--- src/rtl/alu_op_sequencer.sv ---
// Initiator-side controller for the clock-gated 8-bit registered ALU: takes a request,
// gates the ALU clock on for two cycles, then collects Result/Carry/Zero as a response.
module alu_op_sequencer #(
  parameter int DW    = 8,
  parameter int CNT_W = 16
) (
  input  logic             clk,
  input  logic             reset,
  input  logic             req_valid,
  output logic             req_ready,
  input  logic [DW-1:0]    req_a,
  input  logic [DW-1:0]    req_b,
  input  logic [2:0]       req_opcode,
  output logic             rsp_valid,
  input  logic             rsp_ready,
  output logic [DW-1:0]    rsp_result,
  output logic             rsp_carry,
  output logic             rsp_zero,
  output logic             rsp_err,
  output logic [DW-1:0]    alu_a,
  output logic [DW-1:0]    alu_b,
  output logic [2:0]       alu_opcode,
  output logic             alu_clk_en,
  input  logic [DW-1:0]    alu_result,
  input  logic             alu_carry,
  input  logic             alu_zero,
  output logic [CNT_W-1:0] op_count
);

  localparam logic [2:0] S_IDLE    = 3'd0;
  localparam logic [2:0] S_ISSUE   = 3'd1;
  localparam logic [2:0] S_WAIT    = 3'd2;
  localparam logic [2:0] S_CAPTURE = 3'd3;
  localparam logic [2:0] S_RESP    = 3'd4;

  logic [2:0]       r_state;
  logic [2:0]       w_next;
  logic [DW-1:0]    r_a;
  logic [DW-1:0]    r_b;
  logic [2:0]       r_op;
  logic [DW-1:0]    r_result;
  logic             r_carry;
  logic             r_zero;
  logic             r_err;
  logic [CNT_W-1:0] r_count;
  logic             w_accept;
  logic             w_rsp_hs;
  logic             w_carry_op;

  function automatic logic [CNT_W-1:0] sat_inc(input logic [CNT_W-1:0] c);
    return (c == {CNT_W{1'b1}}) ? c : c + 1'b1;
  endfunction

  assign req_ready  = (r_state == S_IDLE) || ((r_state == S_RESP) && rsp_ready);
  assign rsp_valid  = (r_state == S_RESP);
  assign alu_clk_en = (r_state == S_ISSUE) || (r_state == S_WAIT);

  assign w_accept   = req_valid && req_ready;
  assign w_rsp_hs   = rsp_valid && rsp_ready;
  // Only add/sub define Carry; the ALU leaves a stale value on every other opcode.
  assign w_carry_op = (r_op == 3'b000) || (r_op == 3'b001);

  always_comb begin
    w_next = r_state;
    case (r_state)
      S_IDLE:    if (req_valid) w_next = S_ISSUE;
      S_ISSUE:   w_next = S_WAIT;
      S_WAIT:    w_next = S_CAPTURE;
      S_CAPTURE: w_next = S_RESP;
      S_RESP:    if (rsp_ready) w_next = req_valid ? S_ISSUE : S_IDLE;
      default:   w_next = S_IDLE;
    endcase
  end

  always_ff @(posedge clk) begin
    if (!reset) begin
      r_state  <= S_IDLE;
      r_a      <= '0;
      r_b      <= '0;
      r_op     <= '0;
      r_result <= '0;
      r_carry  <= 1'b0;
      r_zero   <= 1'b0;
      r_err    <= 1'b0;
      r_count  <= '0;
    end else begin
      r_state <= w_next;
      if (w_accept) begin
        r_a  <= req_a;
        r_b  <= req_b;
        r_op <= req_opcode;
      end
      if (r_state == S_WAIT) begin
        r_result <= alu_result;
        r_carry  <= alu_carry & w_carry_op;
      end
      // Zero lags Result by one ALU clock, so it is only valid one cycle later.
      if (r_state == S_CAPTURE) begin
        r_zero <= alu_zero;
        r_err  <= alu_zero ^ (r_result == '0);
      end
      if (w_rsp_hs) r_count <= sat_inc(r_count);
    end
  end

  assign alu_a      = r_a;
  assign alu_b      = r_b;
  assign alu_opcode = r_op;
  assign rsp_result = r_result;
  assign rsp_carry  = r_carry;
  assign rsp_zero   = r_zero;
  assign rsp_err    = r_err;
  assign op_count   = r_count;

endmodule

--- config.mk ---
export PLATFORM = asap7
export DESIGN_NAME = alu_op_sequencer
export DESIGN_NICKNAME = d
export VERILOG_FILES = /design/src/rtl/alu_op_sequencer.sv
export SDC_FILE = /design/constraint.sdc
export NUM_CORES = 1
export LEC_CHECK = 0
export BUFFER_PORTS_ARGS = -buffer_cell BUFx2_ASAP7_75t_R
export CAP_MARGIN = 20
export CORE_AREA = 1.2 1.2 10.1 10.3
export CORNER = WC
export DETAILED_ROUTE_END_ITERATION = 10
export DIE_AREA = 0 0 11.3 11.5
export GPL_TIMING_DRIVEN = 0
export PLACE_DENSITY = 0.7
export SYNTH_ARGS = -nofsm -noshare
export SYNTH_HDL_FRONTEND = slang
export SYNTH_SLANG_ARGS = --single-unit
--- constraint.sdc ---
# times in ps, capacitances in fF
create_clock -name clk -period 1180 [get_ports clk]
set_input_delay 118 -clock clk [delete_from_list [all_inputs] [get_ports clk]]
set_output_delay 118 -clock clk [all_outputs]
set_load 3 [all_outputs]
### Word-level counts from Yosys, hierarchy flattened

Index checks and enable logic that the tools add are counted.

| storage, ports and cells | value |
|---|---|
| word-level logic and storage cells | 35 |
| flip-flop bits (word level) | 49 |

| operators by class | value |
|---|---|
| reduce and logical (&&, ||, !) cells | 10 |
| eq/ne operators | 8 |
| add/subtract/negate cells | 1 |
| muxes and demuxes | 4 |
| bitwise gates (word level) | 3 |

Operators by type and width:

| kind | count |
|---|---|
| 16-bit by 1-bit adder with 16-bit output, second input constant | 1 |
| 16-bit equality test, second input constant | 1 |
| 3-bit case mux with 5 select lines | 1 |
| 8-bit logical NOT | 1 |
| 3-bit by 1-bit equality test with 1-bit output, second input constant | 2 |
| 3-bit by 2-bit equality test with 1-bit output, second input constant | 2 |
| 3-bit logical NOT | 2 |
| 3-bit 2-to-1 mux | 2 |
| 2-bit AND reduction | 2 |
| 3-bit equality test, second input constant | 1 |
| 1-bit logical OR | 3 |
| 1-bit logical AND | 2 |
| 2-bit by 1-bit inequality test with 1-bit output, second input constant | 1 |
| 2-bit inequality test, second input constant | 1 |
| 1-bit AND | 1 |
| 1-bit 2-to-1 mux | 1 |
| 1-bit inverter | 1 |
| 1-bit XOR | 1 |

### Depth between registers and ports, before layout

Gate-level depths: netlist of run 1.

| depth | value |
|---|---|
| depth after elaboration | 4 |
| depth in mapped cells | 7 |

### Least setup slack after synthesis of run 1

OpenSTA, ideal clock, no wires.

| timing | value |
|---|---|
| path kind | register -> register |
| start | register r_count[9] (netlist: op_count[9]) |
| end | register r_count[5] (netlist: op_count[5]) |
| arrival | 405.6 ps |
| buffers on the path | 2 |
| stages on the path, launching flop included | 8 |
| library setup time | 7.9 ps |
| setup slack | 766.4 ps |
| cells stage by stage | DFFHQNx1 OR4x1 OR4x1 BUFx6f NAND3x2 OAI21x1 OA211x2 BUFx6f |

| between the ends | value |
|---|---|
| cells in the longest elaborated chain, start to end | 3 |

Ends and longest elaborated chain:

| element | RTL line | text |
|---|---|---|
| start: declaration | 45 | `logic [CNT_W-1:0] r_count;` |
| start signal: assignment | 102 | `if (w_rsp_hs) r_count <= sat_inc(r_count);` |
| 16-bit equality test | 51 | `return (c == {CNT_W{1'b1}}) ? c : c + 1'b1;` |
| 1-bit inverter (no source line) | - |  |
| 2-bit AND reduction (no source line) | - |  |

No other way between the ends.
A chain may end at the register's enable or synchronous reset.

### Final worst setup path of run 1

| timing | value |
|---|---|
| start | register r_state[0] |
| end | output req_ready |

| between the ends | value |
|---|---|
| cells in the longest elaborated chain, start to end | 3 |
| elaborated cells on any way between the ends | 4 |
| classes of those cells | 1 x eq/ne; 3 x reduce/logical |

Ends and longest elaborated chain:

| element | RTL line | text |
|---|---|---|
| start: declaration | 36 | `logic [2:0] r_state;` |
| start signal: assignment | 87 | `r_state <= w_next;` |
| 3-bit equality test | 54 | `assign req_ready = (r_state == S_IDLE) \|\| ((r_state == S_RESP) && rsp_ready);` |
| 1-bit logical AND | 54 |  |
| 1-bit logical OR * | 54 |  |
| end: declaration | 10 | `output logic req_ready,` |

Mark *: on every way between the ends. The rest lies on a longest branch, timed or not.

==> results of run 1 <==
logic make-up after synthesis:
logic type | share of synthesized area
AO/OA/AOI/OAI | 0.209
flip-flops | 0.416
buffers and inverters | 0.166
XOR/XNOR | 0.0327
AND/OR/NAND/NOR | 0.176
layout make-up:
type	instances	area, sq um
fill	466	36.1
multi-input combinational	135	14.4
sequential	49	14.3
timing repair buffer	81	5.90
buffer	44	3.35
inverter	54	2.36
tap	66	1.92
clock buffer	7	0.554
per-stage QoR:
step	hold WS (ps)	setup WS, ps
finish	70.9	677
global route	65.3	658
CTS	67.0	673
detailed placement	90.0	742
global placement	89.6	744
floorplan	86.5	766
routing by layer:
metal / global-route usage / wire (um) / vias to the layer above
M1: - / - / 1076
M2: 0.131 / 250 / 1301
M3: 0.120 / 298 / 138
M4: 0.0453 / 93 / 44
M5: 0.0248 / 38 / 0
M6: 0 / 0 / 0
M7: 0 / 0 / -
power by group:
part	leakage [uW]	switching [uW]	internal, uW
registers	0.130	1.04	42.8
logic	0.438	11.3	12.9
clock network	0.00754	11.2	5.25
cell usage after synthesis, types with 5 or more instances:
library cell / number
AND2x2: 8
AND3x1: 7
AND4x1: 5
AO21x1: 21
BUFx2: 42
DFFHQNx1: 49
INVx1: 54
NAND2x1: 8
OA211x2: 32
OA21x2: 5
OR2x2: 10
OR3x1: 6
OR4x1: 7
XNOR2x2: 5
path summary, 6_finish.rpt:
| kind | startpoint | end | slack (ps) | depth (start not counted) |
|---|---|---|---|---|
| min reg2reg | op_count[14] | op_count[14] | 90 | 1 |
| min | rsp_ready | r_state[2] | 71 | 3 |
| max | r_state[0] | req_ready | 677 | 4 |
| max reg2reg | op_count[9] | op_count[13] | 740 | 6 |
critical path, stage by stage (launching register included):
cell	delay [ps]
DFFHQNx1	85
BUFx2	47
OA211x2	71
BUFx2	51
BUFx2	46
registers in the layout, summed over array words and instances (netlist names):
signal and cells:
rsp_carry 1, op_count 16, alu_b 8, rsp_zero 1
alu_a 8, r_state 3, alu_opcode 3, rsp_err 1
rsp_result 8
==> impl_metrics.json, run 1 <==
{
  "setup_violations": 0,
  "synth_area_leaders": "DFFHQNx1 (42%), OA211x2 (11%), BUFx2 (8.9%)",
  "grt_pass1_vias": 2527,
  "netlist_area_sq_um": 34.4,
  "mostFrequentLayoutCells": "BUFx2 (129), INVx1 (54), DFFHQNx1 (49), OA211x2 (32), AO21x1 (21)",
  "synthFlopType": "DFFHQNx1",
  "ir_worst_vdd_uv": 543,
  "yosysTopAreaCell": "DFFHQNx1",
  "die_area_sq_um": 130,
  "clock_sinks": 49,
  "place_congestion": 0.560,
  "timing.final.max_slew_violations": 0,
  "power_uw": 85.0,
  "grt_setup_unrepaired": "false",
  "clkTransAtPathRegs_ps": 63,
  "overflow": 0,
  "synth_top_area_share": 0.416,
  "finalCritPeriodShare": 0.426,
  "finalHoldViolCount": 0,
  "final_area_sq_um": 42.8,
  "drive_gt1_frac": 0.527,
  "viasPerCell": 5.87,
  "row_count": 33,
  "die_h_um": 11.5,
  "final_nets": 403,
  "worstMarginPinSlew_ps": 115,
  "cts_buffers": 5,
  "maxCapViolCount": 0,
  "hpwl_um": 542,
  "clock-root-buffer": "BUFx2",
  "fin_cells": 436,
  "syn_inst": 282,
  "cp_max_fo": 10,
  "dp_cells": 429,
  "io_pins": 82,
  "grt_pass1_wl_um": 1110,
  "mostFrequentLayoutCell": "BUFx2",
  "finClkSkew_ps": 7.88,
  "crit_path_end_kind": "output port",
  "first_pass_iters": 4,
  "ctsResizeCount": 0,
  "drc_errors": 0,
  "slew_headroom": 0.639,
  "htreeDepth": 2,
  "grt_start_max_net_pins": 14,
  "start_kind": "flip-flop",
  "core-area_sq_um": 78.9,
  "hp-class": "in -> reg",
  "fmax_ghz": 1.99,
  "ctsLongestPathBuffers": 2,
  "ys_ff_latch": 49,
  "dr_total_vias": 2559,
  "ys_seq_area_frac": 0.416,
  "wl_per_cell_um": 1.56,
  "placed_cell_area_sq_um": 42.2,
  "diodes": 0,
  "cts_tree": "built",
  "async_reset_ff_frac": 0,
  "ys_warn_count": 1,
  "synth_cell_types": 26,
  "pwr_density_cell_nw_per_um2": 1990,
  "crit_type": "reg -> out",
  "postCtsSetupBuffers": 0,
  "grt_use_total": 0.0649,
  "setup_tns_ps": 0,
  "syn_nets": 315,
  "fp.dieW_um": 11.3,
  "syn_avg_cell_area_sq_um": 0.122,
  "start_util": 0.436,
  "status": "completed",
  "cts_hold_buf": 0,
  "initialDrtViolationCount": 57,
  "required_ps": 1062,
  "drt_wl_total_um": 681,
  "port_buffers": 81,
  "p_leak_uw": 0.576,
  "post-route-util": 0.542,
  "clock_latency_ps": 82,
  "period_needed_ps": 503,
  "area_growth_syn_to_layout_pct": 24.4,
  "ant_nets": 0,
  "worstPathArrival_ps": 385
}
(Power assumes the default switching activity.)
==> run 2: changes to the inputs <==
- PLACE_DENSITY: 0.7 -> 0.73
- clock period: 1180 -> 440 ps (I/O delays scaled with it)
==> run 2 against run 1 <==
- register-to-register slack worse by 730 ps
- routed wire length up 2.2%
- sequential power rose to 2.7 times the previous value
- non-clock buffer count grew 15
- largest power group unchanged
- cell count increased by 3.4%
- worst setup slack got worse by 670 ps
- cell area increased by 2.8%
- die area did not move
- utilization rose by 1.5 points
- total power grew to 2.7 times the previous value
==> impl_metrics.json, run 2 (synthesis results as in run 1) <==
{
  "clock-root-buffer": "BUFx2",
  "row_count": 33,
  "clkTransAtPathRegs_ps": 64,
  "core-area_sq_um": 78.9,
  "final_nets": 418,
  "finClkSkew_ps": 8.16,
  "worstPathArrival_ps": 495,
  "place_ws_ps": 8.20,
  "largest_reg_flops": 16,
  "hpwl_um": 539,
  "worstMarginPinSlew_ps": 119,
  "grt_setup_unrepaired": "true",
  "p_int_uw": 164,
  "first_pass_iters": 2,
  "mostFrequentLayoutCell": "BUFx2",
  "cp_max_fo": 8,
  "port_buffers": 81,
  "slew_headroom": 0.628,
  "grt_pass1_wl_um": 1090,
  "io_pins": 82,
  "reg2reg_depth": 6,
  "area_growth_syn_to_layout_pct": 27.8,
  "overflow": 0,
  "hold_depth": 3,
  "drive_gt1_frac": 0.548,
  "sw_frac_of_total": 0.280,
  "power_frac_seq": 0.515,
  "clock_latency_ps": 83,
  "start_util": 0.436,
  "combPwrFrac": 0.289,
  "hp-class": "in -> reg",
  "grt_start_max_net_pins": 14,
  "dr_total_vias": 2651,
  "place_congestion": 0.553,
  "setup_violations": 0,
  "pwr_density_cell_nw_per_um2": 5200,
  "p_leak_uw": 0.600,
  "wl_per_cell_um": 1.54,
  "htreeDepth": 2,
  "required_ps": 502,
  "crit_type": "reg -> reg",
  "die_area_sq_um": 130,
  "crit_path_end_kind": "flip-flop",
  "maxCapViolCount": 0,
  "grt_pass1_vias": 2484,
  "fmax_ghz": 2.31,
  "ant_nets": 0,
  "drt_wl_total_um": 696,
  "finalHoldViolCount": 0,
  "status": "completed",
  "clock_sinks": 49,
  "ctsLongestPathBuffers": 2,
  "period_needed_ps": 433,
  "diodes": 0,
  "ir_worst_vdd_uv": 1740,
  "grt_use_total": 0.0642,
  "initialDrtViolationCount": 22,
  "die_h_um": 11.5,
  "power.switching_uw": 64.1,
  "timing.final.max_slew_violations": 0,
  "power_uw": 228,
  "viasPerCell": 5.88,
  "p_clk_frac": 0.196,
  "fp.dieW_um": 11.3,
  "mostFrequentLayoutCells": "BUFx2 (142), INVx1 (54), DFFHQNx1 (49), OA211x2 (32), AO21x1 (21)",
  "drc_errors": 0,
  "fin_ws_ps": 6.74,
  "finalCritPeriodShare": 0.985,
  "cts_tree": "built",
  "cts_buffers": 5,
  "start_kind": "flip-flop"
}
[run 2: cell count changes in the layout (fill, tap and decap cells not counted)]
cell     previous run  this run
BUFx2             129       142
BUFx3               0         2
NAND2x1             8         7
NAND2x2             0         1
[run 2: power groups by stage]
stage | clock, uW | combinational (uW) | sequential (uW)
2_1_floorplan | 0 | 48.7 | 122
3_3_place_gp | 0 | 65.1 | 122
3_5_place_dp | 0 | 65.5 | 122
4_1_cts | 45.8 | 65.9 | 118
5_1_grt | 48.5 | 69.4 | 118
6_report | 44.8 | 65.9 | 118
[run 2: layer usage]
metal / vias up / track usage / wire length (um)
M1: 1106 / - / -
M4: 41 / 0.0468 / 97
M3: 168 / 0.116 / 311
M2: 1336 / 0.134 / 256
M5: 0 / 0.0217 / 31
M6: 0 / 0 / 0
M7: - / 0 / 0
[run 2: per-stage QoR]
| stage | hold WS (ps) | instance area [sq um] | utilization | TNS (ps) | instances |
|---|---|---|---|---|---|
| 2_1_floorplan | 61.5 | 34.4 | - | 0 | 282 |
| 3_3_place_gp | 89.3 | 42.2 | 0.535 | 0 | 429 |
| 3_5_place_dp | 90.9 | 42.2 | 0.535 | 0 | 429 |
| 4_1_cts | 8.42 | 42.9 | 0.544 | 0 | 438 |
| 5_1_grt | 4.84 | 43.9 | 0.557 | -4.16 | 451 |
| 6_report | 10.5 | 43.9 | 0.557 | 0 | 451 |
[run 2: final cells by class]
cell class	instances	area (sq um)
tap	66	1.92
clock buffer	7	0.554
buffer	44	3.37
timing repair buffer	96	7.01
sequential	49	14.3
multi-input combinational	135	14.4
fill	455	35.0
inverter	54	2.36
[run 2: worst paths after layout]
path | startpoint | end | slack [ps]
max | op_count[8] | op_count[13] | 7
min | alu_carry | rsp_carry | 10
max reg2reg | op_count[8] | op_count[13] | 7
min reg2reg | op_count[14] | op_count[14] | 91
[run 2: worst max-delay path, stage by stage, from the launching register on]
cell and delay [ps]:
DFFHQNx1 109, OR4x1 73, OR4x1 65, BUFx6f 37, NAND3x2 42, OR3x1 45
AND3x1 39
[run 2: repair_timing]
item,CTS,global route
hold endpoints to repair,1,0
setup buffers,1,13
hold buffers,1,0
setup endpoints to repair,2,12
gates resized for setup,0,2
==> run 3: changes to the inputs <==
- MAX_ROUTING_LAYER: default -> M5
==> run 3 against run 2 <==
- cell count did not move
- sequential share of layout area did not move
- critical path depth stayed put
- clock power about the same
- clock skew decreased by 0.38 ps
- non-clock buffer count unchanged
- utilization unchanged
- total power hardly changed
- clock-buffer cell count stayed put
- routed wire length fell by 0.43%
- worst setup slack improved by 1.4 ps
==> impl_metrics.json, run 3 (synthesis results as in run 1) <==
{
  "die_h_um": 11.5,
  "period_needed_ps": 432,
  "mostFrequentLayoutCells": "BUFx2 (142), INVx1 (54), DFFHQNx1 (49), OA211x2 (32), AO21x1 (21)",
  "fmax_ghz": 2.32,
  "status": "completed",
  "critPathMaxStageDelay_ps": 109,
  "regArea_sq_um": 14.3,
  "core-area_sq_um": 78.9,
  "port_buffers": 81,
  "mostFrequentLayoutCell": "BUFx2",
  "wl_m3_um": 312,
  "wl_per_cell_um": 1.54,
  "finClkSkew_ps": 7.78,
  "p_leak_uw": 0.600,
  "start_kind": "flip-flop",
  "overflow": 0,
  "whs_ps": 10.4,
  "first_pass_iters": 3,
  "drt_wl_total_um": 693,
  "ctsLongestPathBuffers": 2,
  "clock_sinks": 49,
  "die_area_sq_um": 130,
  "ant_nets": 0,
  "multi_input_area_sq_um": 14.4,
  "final_nets": 418,
  "hp-class": "in -> reg",
  "required_ps": 501,
  "wl_m4_um": 78,
  "worstPathArrival_ps": 493,
  "fp.dieW_um": 11.3,
  "clock-root-buffer": "BUFx2",
  "final_area_sq_um": 43.9,
  "grt_start_max_net_pins": 14,
  "area_growth_syn_to_layout_pct": 27.8,
  "timing.final.max_slew_violations": 0,
  "cts_tree": "built",
  "grt_use_total": 0.0835,
  "post-route-util": 0.557,
  "path_cells": "OR4x1, OR4x1, BUFx6f, NAND3x2, OR3x1, AND3x1",
  "drive_gt1_frac": 0.548,
  "fin_ws_ps": 8.11,
  "fill_cells": 455,
  "clock_latency_ps": 83,
  "clkTransAtPathRegs_ps": 64,
  "wl_m2_um": 272,
  "drc_errors": 0,
  "place_ws_ps": 8.14,
  "grt_pass1_vias": 2484,
  "htreeDepth": 2,
  "row_count": 33,
  "crit_path_end_kind": "flip-flop",
  "finalHoldViolCount": 0,
  "setup_tns_ps": 0,
  "cp_max_fo": 8,
  "placed_cell_area_sq_um": 42.2,
  "ir_worst_vdd_uv": 1750,
  "worstMarginPinSlew_ps": 117,
  "crit_type": "reg -> reg",
  "grt_setup_unrepaired": "true",
  "largest_reg_flops": 16,
  "diodes": 0,
  "place_congestion": 0.601,
  "io_pins": 82,
  "pwr_density_cell_nw_per_um2": 5200,
  "critPathSlowestCell": "DFFHQNx1",
  "viasPerCell": 5.74,
  "slew_headroom": 0.635,
  "initialDrtViolationCount": 23,
  "grt_pass1_wl_um": 1100,
  "cts_buffers": 5,
  "hpwl_um": 539,
  "critPathMostFrequentCell": "OR4x1",
  "maxCapViolCount": 0,
  "finalCritPeriodShare": 0.982,
  "setup_violations": 0,
  "start_util": 0.436,
  "dr_total_vias": 2587
}
==> run 3: final timing paths <==
check                from      endpoint  slack [ps]  cells past startpoint
max           op_count[8]  op_count[13]           8                      6
min             alu_carry     rsp_carry          10                      3
max reg2reg   op_count[8]  op_count[13]           8                      6
min reg2reg  op_count[14]  op_count[14]          91                      1
==> run 3: metal layers <==
| metal | up-vias | GRT usage | part of all wire |
|---|---|---|---|
| M1 | 1107 | - | - |
| M2 | 1294 | 0.140 | 0.39 |
| M3 | 146 | 0.118 | 0.45 |
| M4 | 40 | 0.0377 | 0.11 |
| M5 | 0 | 0.0207 | 0.042 |
| M6 | 0 | - | 0 |
| M7 | - | - | 0 |
==> run 3: area by class of cell <==
cell class              instances  area share
plain buffers                  44      0.0766
flip-flops and latches         49       0.325
clock buffers                   7      0.0126
well taps                      66      0.0438
multi-input cells             135       0.328
repair buffers                 96       0.160
inverters                      54      0.0537
==> run 3: what timing repair did <==
action | 4_1_cts | 5_1_grt
gates resized for setup | 0 | 2
endpoints found under the setup margin | 2 | 13
hold buffers | 1 | 0
setup buffers | 1 | 13
endpoints found under the hold margin | 1 | 0
==> run 3: report_power, final <==
| part | switching [uW] | internal, uW |
|---|---|---|
| registers | 2.80 | 115 |
| logic | 30.5 | 34.9 |
| clock network | 30.6 | 14.1 |
| total | 63.9 | 164 |
==> run 3: worst max-delay path, delay by kind of cell, from the launching register on <==
| kind | cells | cell delay, ps |
|---|---|---|
| buf+inv | 1 | 36 |
| flops | 1 | 109 |
| simple gates | 5 | 263 |
==> run 3: through the flow <==
| stage | std cells | total power [uW] |
|---|---|---|
| after floorplan | 282 | 171 |
| after global placement | 429 | 187 |
| after detailed placement | 429 | 188 |
| after CTS | 438 | 230 |
| after global routing | 451 | 236 |
| final | 451 | 228 |
